<file path="src/rtl/arbitre_additionneur_16bit_pkg.sv">
// Shared definitions for the arbitrated 16-bit adder: state encodings,
// operand width, saturation value and the saturation helper.
package arbitre_additionneur_16bit_pkg;

    localparam int OP_W = 16;

    localparam logic [1:0] ETAT_IDLE = 2'd0;
    localparam logic [1:0] ETAT_CALC = 2'd1;
    localparam logic [1:0] ETAT_RESP = 2'd2;

    localparam logic [OP_W-1:0] SAT_VALUE = 16'hFFFF;

    typedef enum logic [1:0] {
        ST_IDLE = ETAT_IDLE,
        ST_CALC = ETAT_CALC,
        ST_RESP = ETAT_RESP
    } etat_t;

    // Clamp a sum to the saturation value when the adder overflowed.
    function automatic logic [OP_W-1:0] saturer(input logic [OP_W-1:0] s_in,
                                                 input logic            rout_in);
        if (rout_in) begin
            return SAT_VALUE;
        end else begin
            return s_in;
        end
    endfunction

endpackage

</file>
<file path="src/rtl/additionneur_16bit.sv">
// 16-bit unsigned ripple-carry adder: {rout, s} = a + b + rin, built from
// explicit full-adder cells.
module additionneur_16bit
    import arbitre_additionneur_16bit_pkg::*;
(
    input  logic [OP_W-1:0] a,
    input  logic [OP_W-1:0] b,
    input  logic            rin,
    output logic [OP_W-1:0] s,
    output logic            rout
);

    logic [OP_W:0] carry_s;

    assign carry_s[0] = rin;

    for (genvar gi = 0; gi < OP_W; gi++) begin : g_fa
        // One full-adder cell per bit; carry ripples upwards.
        assign s[gi]           = a[gi] ^ b[gi] ^ carry_s[gi];
        assign carry_s[gi + 1] = (a[gi] & b[gi]) | (carry_s[gi] & (a[gi] ^ b[gi]));
    end

    assign rout = carry_s[OP_W];

endmodule

</file>
<file path="src/rtl/arbitre_rr.sv">
// Combinational round-robin picker: selects the first set req_valid bit at
// or after rr_ptr, wrapping modulo N_REQ.
module arbitre_rr #(
    parameter int N_REQ = 4,
    parameter int ID_W  = 2
) (
    input  logic [N_REQ-1:0] req_valid,
    input  logic [ID_W-1:0]  rr_ptr,
    output logic [N_REQ-1:0] grant,
    output logic [ID_W-1:0]  grant_idx,
    output logic             any_valid
);

    logic [ID_W:0]   sum_s;
    logic [ID_W-1:0] pos_s;

    // Scan requesters starting at rr_ptr and keep the first one found.
    always_comb begin
        grant     = '0;
        grant_idx = '0;
        any_valid = 1'b0;
        sum_s     = '0;
        pos_s     = '0;
        for (int i = 0; i < N_REQ; i++) begin
            sum_s = {1'b0, rr_ptr} + (ID_W + 1)'(i);
            if (sum_s >= (ID_W + 1)'(N_REQ)) begin
                sum_s = sum_s - (ID_W + 1)'(N_REQ);
            end else begin
                sum_s = sum_s;
            end
            pos_s = sum_s[ID_W-1:0];
            if (!any_valid && req_valid[pos_s]) begin
                grant_idx = pos_s;
                any_valid = 1'b1;
            end else begin
                any_valid = any_valid;
            end
        end
        grant[grant_idx] = any_valid;
    end

endmodule

</file>
<file path="src/rtl/arbitre_additionneur_16bit.sv">
// Round-robin arbiter sharing one additionneur_16bit between N_REQ
// requesters. Operands are registered on grant, added during CALC, and the
// result is held in RESP until the consumer accepts it.
// Optional build macro: ARBITRE_SATURATION_EN clamps rsp_s to 16'hFFFF on
// carry-out (rsp_rout still reports the carry).
module arbitre_additionneur_16bit
    import arbitre_additionneur_16bit_pkg::*;
#(
    parameter int N_REQ = 4,
    parameter int ID_W  = 2
) (
    input  logic                  clk,
    input  logic                  rst_n,
    input  logic [N_REQ-1:0]      req_valid,
    input  logic [OP_W*N_REQ-1:0] req_a,
    input  logic [OP_W*N_REQ-1:0] req_b,
    input  logic [N_REQ-1:0]      req_rin,
    output logic [N_REQ-1:0]      req_ready,
    output logic                  rsp_valid,
    input  logic                  rsp_ready,
    output logic [ID_W-1:0]       rsp_id,
    output logic [OP_W-1:0]       rsp_s,
    output logic                  rsp_rout,
    output logic                  busy,
    output logic [15:0]           nb_ops
);

    etat_t           state_r;
    etat_t           state_nx_s;

    logic [N_REQ-1:0] grant_s;
    logic [ID_W-1:0]  grant_idx_s;
    logic             any_valid_s;
    logic [ID_W-1:0]  rr_ptr_r;
    logic [ID_W-1:0]  rr_ptr_nx_s;

    logic [OP_W-1:0]  a_slot_s [N_REQ];
    logic [OP_W-1:0]  b_slot_s [N_REQ];

    logic [OP_W-1:0]  op_a_r;
    logic [OP_W-1:0]  op_b_r;
    logic             op_rin_r;
    logic [ID_W-1:0]  id_r;

    logic [OP_W-1:0]  add_s_s;
    logic             add_rout_s;
    logic [OP_W-1:0]  sum_sel_s;

    logic             req_fire_s;
    logic             calc_done_s;
    logic             rsp_fire_s;

    logic             rsp_valid_r;
    logic [ID_W-1:0]  rsp_id_r;
    logic [OP_W-1:0]  rsp_s_r;
    logic             rsp_rout_r;
    logic             busy_r;
    logic [15:0]      nb_ops_r;

    // Unpack the per-requester operand buses into indexable slots.
    for (genvar gi = 0; gi < N_REQ; gi++) begin : g_slot
        assign a_slot_s[gi] = req_a[OP_W*gi +: OP_W];
        assign b_slot_s[gi] = req_b[OP_W*gi +: OP_W];
    end

    arbitre_rr #(
        .N_REQ (N_REQ),
        .ID_W  (ID_W)
    ) u_rr (
        .req_valid (req_valid),
        .rr_ptr    (rr_ptr_r),
        .grant     (grant_s),
        .grant_idx (grant_idx_s),
        .any_valid (any_valid_s)
    );

    additionneur_16bit u_add (
        .a    (op_a_r),
        .b    (op_b_r),
        .rin  (op_rin_r),
        .s    (add_s_s),
        .rout (add_rout_s)
    );

    // Select raw or saturated sum for the response register.
    always_comb begin
        sum_sel_s = add_s_s;
`ifdef ARBITRE_SATURATION_EN
        sum_sel_s = saturer(add_s_s, add_rout_s);
`else
        sum_sel_s = add_s_s;
`endif
    end

    // Grant is visible only in IDLE and never while reset is asserted.
    always_comb begin
        req_ready = '0;
        if (rst_n && (state_r == ST_IDLE)) begin
            req_ready = grant_s;
        end else begin
            req_ready = '0;
        end
    end

    // Pointer advances to the requester after the one just granted.
    always_comb begin
        rr_ptr_nx_s = '0;
        if (grant_idx_s == ID_W'(N_REQ - 1)) begin
            rr_ptr_nx_s = '0;
        end else begin
            rr_ptr_nx_s = grant_idx_s + 1'b1;
        end
    end

    // Next-state logic and the one-cycle strobes that drive the registers.
    always_comb begin
        state_nx_s  = state_r;
        req_fire_s  = 1'b0;
        calc_done_s = 1'b0;
        rsp_fire_s  = 1'b0;
        case (state_r)
            ST_IDLE: begin
                if (any_valid_s) begin
                    state_nx_s = ST_CALC;
                    req_fire_s = 1'b1;
                end else begin
                    state_nx_s = ST_IDLE;
                end
            end
            ST_CALC: begin
                state_nx_s  = ST_RESP;
                calc_done_s = 1'b1;
            end
            ST_RESP: begin
                if (rsp_ready) begin
                    state_nx_s = ST_IDLE;
                    rsp_fire_s = 1'b1;
                end else begin
                    state_nx_s = ST_RESP;
                end
            end
            default: begin
                state_nx_s = ST_IDLE;
            end
        endcase
    end

    // State register.
    always_ff @(posedge clk or negedge rst_n) begin
        if (!rst_n) begin
            state_r <= ST_IDLE;
        end else begin
            state_r <= state_nx_s;
        end
    end

    // Capture the granted requester's operands and advance the pointer.
    always_ff @(posedge clk or negedge rst_n) begin
        if (!rst_n) begin
            op_a_r   <= 16'h0000;
            op_b_r   <= 16'h0000;
            op_rin_r <= 1'b0;
            id_r     <= '0;
            rr_ptr_r <= '0;
        end else if (req_fire_s) begin
            op_a_r   <= a_slot_s[grant_idx_s];
            op_b_r   <= b_slot_s[grant_idx_s];
            op_rin_r <= req_rin[grant_idx_s];
            id_r     <= grant_idx_s;
            rr_ptr_r <= rr_ptr_nx_s;
        end
    end

    // Response registers: loaded at the end of CALC, frozen until accepted.
    always_ff @(posedge clk or negedge rst_n) begin
        if (!rst_n) begin
            rsp_valid_r <= 1'b0;
            rsp_id_r    <= '0;
            rsp_s_r     <= 16'h0000;
            rsp_rout_r  <= 1'b0;
        end else if (calc_done_s) begin
            rsp_valid_r <= 1'b1;
            rsp_id_r    <= id_r;
            rsp_s_r     <= sum_sel_s;
            rsp_rout_r  <= add_rout_s;
        end else if (rsp_fire_s) begin
            rsp_valid_r <= 1'b0;
        end
    end

    // Busy flag tracks the state the FSM is about to enter.
    always_ff @(posedge clk or negedge rst_n) begin
        if (!rst_n) begin
            busy_r <= 1'b0;
        end else begin
            busy_r <= (state_nx_s != ST_IDLE);
        end
    end

    // Completed-response counter, wrapping naturally at 16 bits.
    always_ff @(posedge clk or negedge rst_n) begin
        if (!rst_n) begin
            nb_ops_r <= 16'h0000;
        end else if (rsp_fire_s) begin
            nb_ops_r <= nb_ops_r + 16'h0001;
        end else begin
            nb_ops_r <= nb_ops_r;
        end
    end

    assign rsp_valid = rsp_valid_r;
    assign rsp_id    = rsp_id_r;
    assign rsp_s     = rsp_s_r;
    assign rsp_rout  = rsp_rout_r;
    assign busy      = busy_r;
    assign nb_ops    = nb_ops_r;

endmodule
</file>
<file path="config.mk">
export PLATFORM = asap7
export DESIGN_NAME = arbitre_additionneur_16bit
export DESIGN_NICKNAME = d
export VERILOG_FILES = /design/src/rtl/arbitre_additionneur_16bit_pkg.sv /design/src/rtl/additionneur_16bit.sv /design/src/rtl/arbitre_rr.sv /design/src/rtl/arbitre_additionneur_16bit.sv
export SDC_FILE = /design/constraint.sdc
export NUM_CORES = 1
export LEC_CHECK = 0
export BUFFER_PORTS_ARGS = -buffer_cell BUFx2_ASAP7_75t_R
export CORE_UTILIZATION = 54
export CORNER = BC
export CTS_BUF_LIST = BUFx8_ASAP7_75t_R
export CTS_CLUSTER_DIAMETER = 40
export DETAILED_ROUTE_END_ITERATION = 6
export PLACE_DENSITY = 0.81
export SETUP_SLACK_MARGIN = 30.0
export SLEW_MARGIN = 20
export SYNTH_ARGS = -nofsm -noshare
export SYNTH_HDL_FRONTEND = slang
export SYNTH_SLANG_ARGS = --single-unit
</file>
<file path="constraint.sdc">
# times in ps, capacitances in fF
create_clock -name clk -period 590 [get_ports clk]
set_clock_uncertainty 15 [all_clocks]
set_input_delay 59 -clock clk [delete_from_list [all_inputs] [get_ports clk]]
set_output_delay 59 -clock clk [all_outputs]
set_load 2 [all_outputs]
</file>
==> Word level (Yosys, flattened, before mapping) <==
Index checks and enable logic that the tools add are counted.
{ "word_totals": {"regBits": 76, "word_cells": 170, "out_inout_bits": 41} }
{ "classes": {"eq_ne": 3, "n_reduce_logical": 11, "mux": 42, "n_bitwise": 82, "order_cmp": 11, "n_addsub": 9} }
{ "ops": {"columns": ["operator", "count"], "rows": [
  ["$bmux 16 s2", 2],
  ["$mux 16", 4],
  ["$and 1x1->1", 32],
  ["$xor 1x1->1", 32],
  ["$mux 2", 10],
  ["$mux 1", 18],
  ["$add 16x1->16 const B", 1],
  ["$or 1x1->1", 16],
  ["$lt 2x3->1 const B", 5],
  ["$ge 3x3->1 const B", 4],
  ["$bmux 1 s2", 5],
  ["$sub 2x1->2 const B", 4],
  ["$add 2x2->3 const B", 2],
  ["$pmux 2 s3", 1],
  ["$logic_and 1x1->1", 5],
  ["$and 4x4->4", 1],
  ["$eq 2x2->1 const B", 2],
  ["$mux 4", 1],
  ["$reduce_bool 2->1", 2],
  ["$add 2x1->3 const B", 1],
  ["$ge 2x3->1 const B", 1],
  ["$logic_not 1->1", 3],
  ["$not 2->3", 1],
  ["$add 2x1->2 const B", 1],
  ["other kinds (4)", 4]
]} }

==> Longest topological paths before layout <==
Gate-level depths: netlist of the first run.
{ "logic_depth": {"ltp_word": 33, "mapped_depth": 34, "depth_no_buf": 34} }

==> Cells and area by module <==
From an unflattened synthesis of the first run, not the netlist that was laid out.
{ "unflattened": {"hier_cells": 631, "area_unflattened_um2": 76.764} }
{ "by_module_without_submodules": {"columns": ["mod", "seq_area_each_um2", "n_inst", "cells_each", "area_each_um2"], "rows": [
  ["arbitre_additionneur_16bit", 28.810, 1, 549, 67.884],
  ["additionneur_16bit", 0.000, 1, 48, 5.599],
  ["arbitre_rr", 0.000, 1, 34, 3.280]
]} }

==> Least setup slack after synthesis of the first run <==
No wires, ideal clock.
{ "synth_path": {"path_type": "register -> register", "startpoint": "reg op_b_r[0]", "endpoint": "reg rsp_s_r[15] (netlist: rsp_s[15])", "setup_slack_ps": 34.3, "stages_incl_launch_ff": 35, "synth_period_minus_slack_ps": 555.7, "arrival_ps": 526.1, "required_ps": 560.3, "path_cell_list": "DFFASRHQNx1 -> INVx1 -> FAx1 -> INVx1 -> FAx1 -> INVx1 -> FAx1 -> INVx1 -> FAx1 -> INVx1 -> FAx1 -> INVx1 -> FAx1 -> INVx1 -> FAx1 -> INVx1 -> FAx1 -> INVx1 -> FAx1 -> INVx1 -> FAx1 -> INVx1 -> FAx1 -> INVx1 -> FAx1 -> INVx1 -> FAx1 -> INVx1 -> FAx1 -> INVx1 -> FAx1 -> INVx1 -> FAx1 -> NAND2x1 -> OA21x2"} }
{ "synth_between": {"elab_chain_cells": 32, "elab_cells_between_ends": 33} }
{ "synth_lines": {"columns": ["item", "line_no", "rtl"], "rows": [
  ["from (decl)", "arbitre_additionneur_16bit.sv:41", "logic [OP_W-1:0] op_b_r;"],
  ["from (signal assigned)", "arbitre_additionneur_16bit.sv:167", "op_b_r <= b_slot_s[grant_idx_s];"],
  ["$xor 1x1->1", "additionneur_16bit.sv:20", "assign carry_s[gi + 1] = (a[gi] & b[gi]) | (carry_s[gi] & (a[gi] ^ b[gi]));"],
  ["$and 1x1->1", "additionneur_16bit.sv:20", null],
  ["$or 1x1->1 (*)", "additionneur_16bit.sv:20", null],
  ["$and 1x1->1 (*)", "additionneur_16bit.sv:20", null],
  ["$or 1x1->1 (*)", "additionneur_16bit.sv:20", null],
  ["$and 1x1->1 (*)", "additionneur_16bit.sv:20", null],
  ["$or 1x1->1 (*)", "additionneur_16bit.sv:20", null],
  ["$and 1x1->1 (*)", "additionneur_16bit.sv:20", null],
  ["[... 16 more ...]", null, null],
  ["$or 1x1->1 (*)", "additionneur_16bit.sv:20", null],
  ["$and 1x1->1 (*)", "additionneur_16bit.sv:20", null],
  ["$or 1x1->1 (*)", "additionneur_16bit.sv:20", null],
  ["$and 1x1->1 (*)", "additionneur_16bit.sv:20", null],
  ["$or 1x1->1 (*)", "additionneur_16bit.sv:20", null],
  ["$and 1x1->1 (*)", "additionneur_16bit.sv:20", null],
  ["$or 1x1->1 (*)", "additionneur_16bit.sv:20", null],
  ["$xor 1x1->1 (*)", "additionneur_16bit.sv:19", "assign s[gi] = a[gi] ^ b[gi] ^ carry_s[gi];"],
  ["to (signal assigned)", "arbitre_additionneur_16bit.sv:184", "rsp_s_r <= sum_sel_s;"],
  ["to (decl)", "arbitre_additionneur_16bit.sv:55", "logic [OP_W-1:0] rsp_s_r;"]
]} }
Every way passes the cells marked *; elsewhere a longest branch is shown, timed or not.
A chain may end at the register's enable or synchronous reset.

==> Worst setup path in the final report of the first run <==
Ends and elaborated chain as after synthesis.

==> results.md, run 1 <==
* Layout Utilization at a little over two thirds
* Hpwl dp at 1330 µm
* Sw frac at 39.3%
* Sequential share of the synthesized area at 41.0%
* Seq pwr share at ~30%
* Leakage power at 44.3 nW
* Critical path class: flip-flop to flip-flop
* FILL cells at 685
* Cell variety after synth at 28
* Root buffer selected by CTS: BUFx8
* Reg area at 28.8 µm²
* Sw power at ~0.0005 W
* Die footprint at 180 µm²
* Async set-reset flop share out of synthesis at 100%
* I/O Buffers at roughly 180
* Wire per inst at between 2 and 2.5 µm
* Die extent in x at 13.4 µm
* Number of max-cap violations at 0
* RSZ-0062 raised after global routing: true
* Endpoints failing hold at 0
* Post-Syn Area at about 70 µm²
* Hold_buf cts at 0
* Vias in the first global route at 5484
* CTS clk-pin slew, worst paths at about 14 ps
* Clock Sinks at 76
* Status: finished, final reports clean
* Final instance area at 88.7 µm²
* Total track usage at 11.5%
* Pre-CTS WS at about 3.6 ps
* Arrival @ worst endpoint at 598 ps
* Tcrit/Tclk final at 99.5%
* Clock latency on the worst-skew pair at roughly 40 ps
* Wl on M2 at 525 µm
* Post-synthesis instance total at between 500 and 600
* Internal power at 0.000782 W
* Via Count at 5783
* Worst setup margin at 2.67 ps
* Final net count at 890
* Starting Density at 56.0%
* Hold Path Class: primary input to asynchronous set/reset pin
* Critical path capture point type: flip-flop
* Placement Cell Area at 86.5 µm²
* Period minus WS final at 587 ps
* Largest net degree at the start of global routing at 56
* GRT Residual Overflow at 0
* Pre-antenna DRT Iters at 4
* CTS Buf Count at 9
* Power Total at 0.00129 W
* Tightest Pin Transition at 184 ps
* Power per cell area at 14500 nW/µm²
* Final setup fails at 0
* Slew margin rel. at 42.5%
* Syn Area/Cell at 0.139 µm²
* Worst vdd ir at 3.71 mV
* DR DRC count at 0
* Fmax achieved at 1700 MHz
* I/O pin total at 180
* Crit path top cell by count: FAx1
* Setup TNS at 0 ps
* WL final at 1690 µm
* Crit-path max cell delay at 42 ps
* CP delay by family, top: adder cells
* Clock Tree Buf Depth at 2
* CORE AREA at 126 µm²
* Share of cells above drive strength 1 at between 40% and 50%
* Area Overhead vs Synth at 26.1%
* Critical-path top delay cell: DFFASRHQNx1
* M3 Wirelength at 778 µm
* Max FO, Critical Path at 2
* 1st-iter DRT viols at 269
* Ys flop type: DFFASRHQNx1
* Clk network pwr share at 11.6%
* Crit start category: flip-flop
* Pins Over Slew Limit at 0
* M4 Routed Length at about 260 µm
* Number of synthesized register bits at 76
* Worst Path Required at approximately 600 ps
* ANT cells at 0
* Buf/Inv on CP at 16
* Warnings from Yosys at 1
* CTS tree: built
* Multi-input combinational cell area at 34.4 µm²
* Row Count at 41
* First-pass GRT wire length at 2640 µm
* Die Ht at 13.4 µm
* Comb power frac at 58.4%
* RD Place Congestion at 0.571
* Routed vias/inst at 7.04
* Antenna viol nets, final at 0
* H-Tree Depth at 3
-- sequential cells by signal, indices dropped and copies added (netlist names) --
name       flops
rr_ptr_r       2
id_r           2
nb_ops        16
rsp_rout       1
rsp_valid      1
op_b_r        16
rsp_s         16
busy           1
rsp_id         2
state_r        2
op_rin_r       1
op_a_r        16
-- final timing paths --
check	start	end	slack, ps	cells after the start
max	op_b_r[0]$_DFFE_PN0P_	rsp_s[15]$_DFFE_PN0P_	3	34
min reg2reg	id_r[1]$_DFFE_PN0P_	id_r[1]$_DFFE_PN0P_	25	1
min in group clk	rsp_ready	state_r[1]$_DFF_PN0_	21	3
min	rst_n	state_r[0]$_DFF_PN0_	17	1
max in group asynchronous	rst_n	op_a_r[14]$_DFFE_PN0P_	449	2
max reg2reg	op_b_r[0]$_DFFE_PN0P_	rsp_s[15]$_DFFE_PN0P_	3	34
-- worst reg2reg max path, delay by kind of cell (launching register included) --
kind / cells / stage delay (ps)
adder cells (fa/ha/maj): 16 / 292
buffers and inverters: 16 / 194
flip-flops: 1 / 42
AO/OA/AOI/OAI: 1 / 19
AND/OR/NAND/NOR: 1 / 11
-- cells in the final DEF, fill, tap and decap left out, drive strengths merged, types with 2 or more instances in the layout --
cell type  Yosys  routed
AND2          73      73
AND3           7       7
AND4           4       4
AO21           3       3
AO221         67      67
BUF           38     193
DFFASRHQN     76      76
FA            16      16
INV           96     102
NAND2         22      22
NOR2           3       3
OA21          21      21
OA211         33      33
OAI21          5       5
OR2            2       2
OR3           11      11
OR4            6       6
OR5            2       2
TIEHI          1      76
XNOR2         13      13
-- repair_timing --
item	CTS	global route
gates resized for setup	1	1
endpoints found under the setup margin	2	3
pin swaps	0	4
setup buffers	0	0
-- power by group through the flow --
| stage | sequential, W | clock, W | combinational [W] |
|---|---|---|---|
| 3_3_place_gp | 0.000389 | 0 | 0.000737 |
| 6_report | 0.000387 | 0.000149 | 0.000751 |
| 4_1_cts | 0.000387 | 0.000150 | 0.000752 |
| 2_1_floorplan | 0.000379 | 0 | 0.000652 |
| 3_5_place_dp | 0.000391 | 0 | 0.000750 |
| 5_1_grt | 0.000392 | 0.000156 | 0.000786 |
-- cell usage after synthesis (6+ instances only) --
cell type / number / area [µm²]
AND3x1: 7 / 0.612
OA211x2: 33 / 3.85
XNOR2x2: 11 / 1.76
BUFx3: 6 / 0.525
INVx1: 96 / 4.20
BUFx2: 32 / 2.33
OR3x1: 11 / 0.962
DFFASRHQNx1: 76 / 28.8
OA21x2: 21 / 2.14
NAND2x1: 22 / 1.92
FAx1: 16 / 3.27
AO221x1: 67 / 9.77
AND2x2: 73 / 6.39
-- cell type report --
class                           instances  area share, %
Inverter                               96           4.77
Multi-Input combinational cell        293           38.8
Timing Repair Buffer                  183           15.1
Sequential cell                        76           32.5
Tie cell                               76           3.75
Tap cell                               82           2.70
Clock inverter                          6          0.411
Clock buffer                           10           1.97
-- per-layer routing --
metal	vias to the layer above	global-route usage, %	share of wire (%)
M5	0	5.71	7.7
M7	-	0	0
M3	540	21.7	46
M2	3051	25.5	31
M1	2078	-	-
M6	0	0	0
M4	114	4.26	15
-- stage by stage --
| stage | hold WS [ps] | cells |
|---|---|---|
| floorplan | 23.3 | 579 |
| global placement | 24.6 | 806 |
| detailed placement | 24.9 | 806 |
| CTS | 18.5 | 822 |
| global route | 18.8 | 822 |
| finish | 17.0 | 822 |
-- cells by family (layout without fill, tap and decap cells) --
kind of cell	count (synthesis)	in the layout	synth area share [%]
other	1	76	0.0622
xor gates and xnor gates	13	13	3.01
buffers and inverters	134	295	10.0
adders and majority gates	16	16	4.65
AOI/OAI and AO/OA	132	132	24.3
DFF	76	76	41.0
and+or+nand+nor	132	132	16.9
Power figures use the tool's default switching activity.
==> run 2, diff against run 1 <==
--- a/config.mk
+++ b/config.mk
@@ -6,11 +6,13 @@
 export NUM_CORES = 1
 export LEC_CHECK = 0
 export BUFFER_PORTS_ARGS = -buffer_cell BUFx2_ASAP7_75t_R
+export CORE_MARGIN = 1.5
 export CORE_UTILIZATION = 54
 export CORNER = BC
 export CTS_BUF_LIST = BUFx8_ASAP7_75t_R
 export CTS_CLUSTER_DIAMETER = 40
 export DETAILED_ROUTE_END_ITERATION = 6
+export MAX_ROUTING_LAYER = M5
 export PLACE_DENSITY = 0.81
 export SETUP_SLACK_MARGIN = 30.0
 export SLEW_MARGIN = 20
==> run 2 against run 1 <==
Clock-buffer cell count is 1 higher. Total power is 0.72% higher. Global-route usage is 1.8 points higher. Via count is 0.35% lower. Critical path depth stayed put. Sequential cell count stayed put. Wire length is 4.3% higher. Non-clock buffer count stayed put. First-iteration DRC count is 7.1% lower. Cell area is 0.15% higher. Sequential share of layout area hardly changed. Critical path type unchanged. Largest cell class unchanged. Highest routed layer unchanged.
==> results.md, run 2 (same netlist as run 1, synthesis figures left out) <==
* RD Place Congestion at 0.603
* Critical-path top delay cell: DFFASRHQNx1
* Pre-antenna DRT Iters at 5
* I/O pin total at between 150 and 200
* Die footprint at 208 µm²
* 1st-iter DRT viols at 250
* Reg area at about 29 µm²
* Hold Path Class: primary input to asynchronous set/reset pin
* Worst vdd ir at 3.83 mV
* Critical path capture point: rsp_s[15]$_DFFE_PN0P_
* Non-filler instance count after layout at slightly above 800
* Crit path top cell by count: FAx1
* Cells on worst reg2reg path at 34
* RSZ-0062 raised after global routing: true
* FILL cells at around 660
* Area Overhead vs Synth at 26.3%
* Clock latency on the worst-skew pair at 41 ps
* Most used routing layer: M2
* I/O Buffers at 179
* Antenna viol nets, final at 0
* R2R Path End: rsp_s[15]$_DFFE_PN0P_
* Starting Density at 55.7%
* Placement Cell Area at 86.5 µm²
* CTS tree: built
* Max FO, Critical Path at 2
* Crit-path max cell delay at about 42 ps
* Grt M3 use at 17.3%
* Share of cells above drive strength 1 at a little under half
* Tightest Pin Transition at 184 ps
* Largest net degree at the start of global routing at 54
* Status: finished, final reports clean
* Worst setup margin at roughly 5 ps
* Multi-input combinational cell area at 34.4 µm²
* Total track usage at 13.3%
* ANT cells at 0
* Pins Over Slew Limit at 0
* Crit start category: flip-flop
* M4 GRT Util at 3.87%
* GRT Residual Overflow at 0
* First-pass GRT wire length at 2710 µm
* H-Tree Depth at 3
* CTS clk-pin slew, worst paths at between 10 and 15 ps
* Slew margin rel. at between 40% and 50%
* Power Total at 0.00130 W
* Die Ht at 14.4 µm
* Final net count at 890
* Wire per inst at 2.14 µm
* Routed vias/inst at 7.01
* Pre-CTS WS at 4.89 ps
* Leakage power at 44.4 nW
* Via Count at 5763
* Root buffer selected by CTS: BUFx8
* Clock Sinks at between 70 and 80
* M2 Track Usage GR at 23.7%
* Worst Path Required at 601 ps
* Period minus WS final at 585 ps
* Vias in the first global route at around 5300
* Commonest non-fill, non-tap cells in the layout: 179 x BUFx2, 95 x INVx1, 76 x DFFASRHQNx1, 76 x TIEHIx1, 73 x AND2x2
* Final setup fails at 0
* Final instance area at 88.8 µm²
* CORE AREA at 126 µm²
* Endpoints failing hold at 0
* Clock Tree Buf Depth at 2
* Row Count at 41
* Fmax achieved at about 1700 MHz
* Power per cell area at 14600 nW/µm²
* Hpwl dp at 1380 µm
* Tcrit/Tclk final at 99.2%
* WL final at 1760 µm
* CTS Buf Count at 9
* Arrival @ worst endpoint at 596 ps
* Most common cell after layout, fill and taps aside: BUFx2
* Reg-to-reg slack, setup at 5 ps
* Layout Utilization at slightly above 70%
* DP Cell Count at 806
* Die extent in x at 14.4 µm
* DR DRC count at 0
* Critical path class: flip-flop to flip-flop
* Reg2reg start: op_b_r[0]$_DFFE_PN0P_
* CP startpoint: op_b_r[0]$_DFFE_PN0P_
* Critical path capture point type: flip-flop
* Number of max-cap violations at 0
## run 2: cell types whose count changed in the layout (fill, tap and decap cells not counted)
cell   delta
BUFx8     +1
INVx2     -2
INVx3     +1
## run 2: area by class of cell
type	instances	share of cell area, %
clock buffer	11	2.17
tie	76	3.74
sequential	76	32.4
multi-input combinational	293	38.7
timing repair buffer	183	15.1
tap	82	2.69
inverter	96	4.76
clock inverter	5	0.361
## run 2: stage by stage
stage / hold slack [ps] / TNS (ps)
finish: 19.4 / 0
global route: 18.6 / -26.6
CTS: 20.2 / 0
detailed placement: 25.0 / 0
global placement: 24.5 / 0
floorplan: 23.3 / 0
## run 2: how the worst min path moves through the flow
stage	cells past startpoint	to	slack [ps]	from
floorplan	1	id_r[1]$_DFFE_PN0P_	23	id_r[1]$_DFFE_PN0P_
global placement	1	id_r[1]$_DFFE_PN0P_	25	id_r[1]$_DFFE_PN0P_
detailed placement	1	id_r[1]$_DFFE_PN0P_	25	id_r[1]$_DFFE_PN0P_
CTS	1	rr_ptr_r[0]$_DFFE_PN0P_	20	rst_n
global route	1	rr_ptr_r[0]$_DFFE_PN0P_	19	rst_n
finish	1	state_r[0]$_DFF_PN0_	19	rst_n
## run 2: worst max-delay path: cells and delay by family (launching register included)
kind            cells  cell delay [ps]
fa+ha+maj          16              290
buf+inv            16              190
flops               1               42
simple gates        1               12
compound gates      1               19
## run 2: where the power goes
group / leakage, nW / internal, W / switching [W] / total, W
clock: 1.87 / 0.0000872 / 0.0000704 / 0.000158
combinational: 33.3 / 0.000362 / 0.000391 / 0.000753
sequential: 9.22 / 0.000341 / 0.0000460 / 0.000387
total: 44.4 / 0.000790 / 0.000507 / 0.00130
## run 2: timing repair
item,in CTS,in global routing
setup buffers,0,0
resized for setup,1,1
setup endpoints to repair,2,3
pin swaps,2,3
endpoints found under the hold margin,0,0
hold buffers,0,0
## run 2: layer usage
metal,vias up,wire length [µm]
M1,2077,-
M2,3031,621
M3,537,745
M4,118,245
M5,0,150
M6,0,0
M7,-,0
==> run 3, diff against run 2 <==
--- a/config.mk
+++ b/config.mk
@@ -5,7 +5,7 @@
 export SDC_FILE = /design/constraint.sdc
 export NUM_CORES = 1
 export LEC_CHECK = 0
-export BUFFER_PORTS_ARGS = -buffer_cell BUFx2_ASAP7_75t_R
+export BUFFER_PORTS_ARGS = -buffer_cell BUFx3_ASAP7_75t_R
 export CORE_MARGIN = 1.5
 export CORE_UTILIZATION = 54
 export CORNER = BC
@@ -15,7 +15,6 @@
 export MAX_ROUTING_LAYER = M5
 export PLACE_DENSITY = 0.81
 export SETUP_SLACK_MARGIN = 30.0
-export SLEW_MARGIN = 20
 export SYNTH_ARGS = -nofsm -noshare
 export SYNTH_HDL_FRONTEND = slang
 export SYNTH_SLANG_ARGS = --single-unit
==> run 3 against run 2 <==
Cell area up 2.4%. Non-clock buffer count down 1. First-iteration DRC count down 1.2%. Clock-buffer cell count down 2. Sequential cell count unchanged. Clock power down 13%. Sequential power about the same. Wire length up 1.1%. Combinational power up 3.1%. Final cell count down 0.24%. Global-route usage up 0.16 points. Register-to-register slack better by 3 ps. Largest cell class unchanged.
==> results.md, run 3 (same netlist as run 1, synthesis figures left out) <==
* Most common cell after layout, fill and taps aside: BUFx3
* Setup TNS at 0 ps
* Routed vias/inst at 6.96
* Wire per inst at ~2.2 µm
* Critical path class: flip-flop to flip-flop
* Buf/Inv on CP at 16
* RD Place Congestion at 0.609
* Comb power frac at 59.6%
* Crit path top cell by count: FAx1
* Cells on worst reg2reg path at 34
* Crit start category: flip-flop
* Final net count at 889
* Tcrit/Tclk final at 98.6%
* CTS tree: built
* Starting Density at between 50% and 60%
* Pins Over Slew Limit at 0
* Total track usage at 13.4%
* Worst vdd ir at 3.88 mV
* Die footprint at 208 µm²
* Die extent in x at 14.4 µm
* Non-filler instance count after layout at 820
* Clock Tree Buf Depth at 2
* Pre-CTS WS at 6.51 ps
* Wl on M2 at 599 µm
* FILL cells at 675
* Root buffer selected by CTS: BUFx8
* Share of cells above drive strength 1 at 45.8%
* 1st-iter DRT viols at 247
* Endpoints failing hold at 0
* Die Ht at 14.4 µm
* Power per cell area at 14300 nW/µm²
* Layout Utilization at 72.1%
* Crit-path max cell delay at 42 ps
* Vias in the first global route at 5462
* Fmax achieved at 1720 MHz
* WL final at roughly 1800 µm
* M3 Wirelength at just under 800 µm
* Sw power at between 0.0005 and 0.0006 W
* Max FO, Critical Path at 2
* Top routing layer in use: M5
* Critical path capture point type: flip-flop
* Worst setup margin at 8.21 ps
* Clock latency on the worst-skew pair at about 41 ps
* Internal power at ~0.00080 W
* First-pass GRT wire length at 2740 µm
* Largest net degree at the start of global routing at 79
* Worst Path Required at about 600 ps
* Area Overhead vs Synth at 29.4%
* Status: finished, final reports clean
* GRT Residual Overflow at 0
* CORE AREA at 126 µm²
* I/O Buffers at 179
* I/O pin total at 180
* Final setup fails at 0
* Pre-antenna DRT Iters at 5
* RSZ-0062 raised after global routing: true
* Row Count at 41
* CTS clk-pin slew, worst paths at 12 ps
* Clk network pwr share at a little over a tenth
* Number of max-cap violations at 0
* Period minus WS final at 582 ps
* Seq pwr share at between 20% and 30%
* ANT cells at 0
* Hpwl dp at 1390 µm
* Sw frac at 38.8%
* DP Cell Count at 805
* Leakage power at 48.0 nW
* CTS Buf Count at 9
* Critical-path top delay cell: DFFASRHQNx1
* Clock Sinks at 76
* Hold Path Class: primary input to asynchronous set/reset pin
* Commonest non-fill, non-tap cells in the layout: 182 x BUFx3, 97 x INVx1, 76 x DFFASRHQNx1, 76 x TIEHIx1, 73 x AND2x2
* Arrival @ worst endpoint at around 600 ps
* Antenna viol nets, final at 0
* CP delay by family, top: adder cells
* Via Count at 5707
* Tightest Pin Transition at 204 ps
* Critical path depth in cells at 34
* DR DRC count at 0
* H-Tree Depth at 3
* M4 Routed Length at 252 µm
* Power Total at 0.00130 W
* Slew margin rel. at 36.3%
## run 3: stage by stage
| step | area [µm²] | hold WS [ps] |
|---|---|---|
| global placement | 89.0 | 24.5 |
| finish | 91.0 | 19.2 |
| floorplan | 73.6 | 23.3 |
| CTS | 90.9 | 19.6 |
| detailed placement | 89.0 | 25.1 |
| global route | 91.0 | 19.4 |
## run 3: power by group through the flow
stage	registers (W)	clock network, W	logic [W]
floorplan	0.000379	0	0.000652
global placement	0.000389	0	0.000766
detailed placement	0.000391	0	0.000777
CTS	0.000387	0.000139	0.000779
global route	0.000392	0.000145	0.000812
finish	0.000388	0.000138	0.000776
## run 3: final timing paths
kind                                              end  slack (ps)                   from
worst min register to register    id_r[1]$_DFFE_PN0P_          26    id_r[1]$_DFFE_PN0P_
worst min-delay path            nb_ops[1]$_DFFE_PN0P_          19                  rst_n
worst max-delay path            rsp_s[15]$_DFFE_PN0P_           8  op_b_r[0]$_DFFE_PN0P_
min in group clk                 state_r[1]$_DFF_PN0_          21              rsp_ready
max in group asynchronous        rsp_rout$_DFFE_PN0P_         485                  rst_n
worst max register to register  rsp_s[15]$_DFFE_PN0P_           8  op_b_r[0]$_DFFE_PN0P_
## run 3: repair_timing
item                                    4_1_cts  5_1_grt
hold buffers                                  0        0
pin swaps                                     0        2
endpoints found under the setup margin        1        4
resized for setup                             0        2
setup buffers                                 0        0
## run 3: layer usage
layer,global-route usage [%],vias up
M2,22.8,2986
M7,-,-
M5,5.66,0
M6,-,0
M1,-,2075
M3,18.5,525
M4,4.30,121
## run 3: layout make-up
| class | count | area, µm² | area share, % |
|---|---|---|---|
| Inverter | 96 | 4.23 | 4.65 |
| Multi-Input combinational cell | 293 | 34.4 | 37.8 |
| Clock buffer | 9 | 1.57 | 1.73 |
| Sequential cell | 76 | 28.8 | 31.7 |
| Clock inverter | 6 | 0.306 | 0.337 |
| Timing Repair Buffer | 182 | 15.9 | 17.5 |
| Tie cell | 76 | 3.32 | 3.66 |
| Tap cell | 82 | 2.39 | 2.63 |
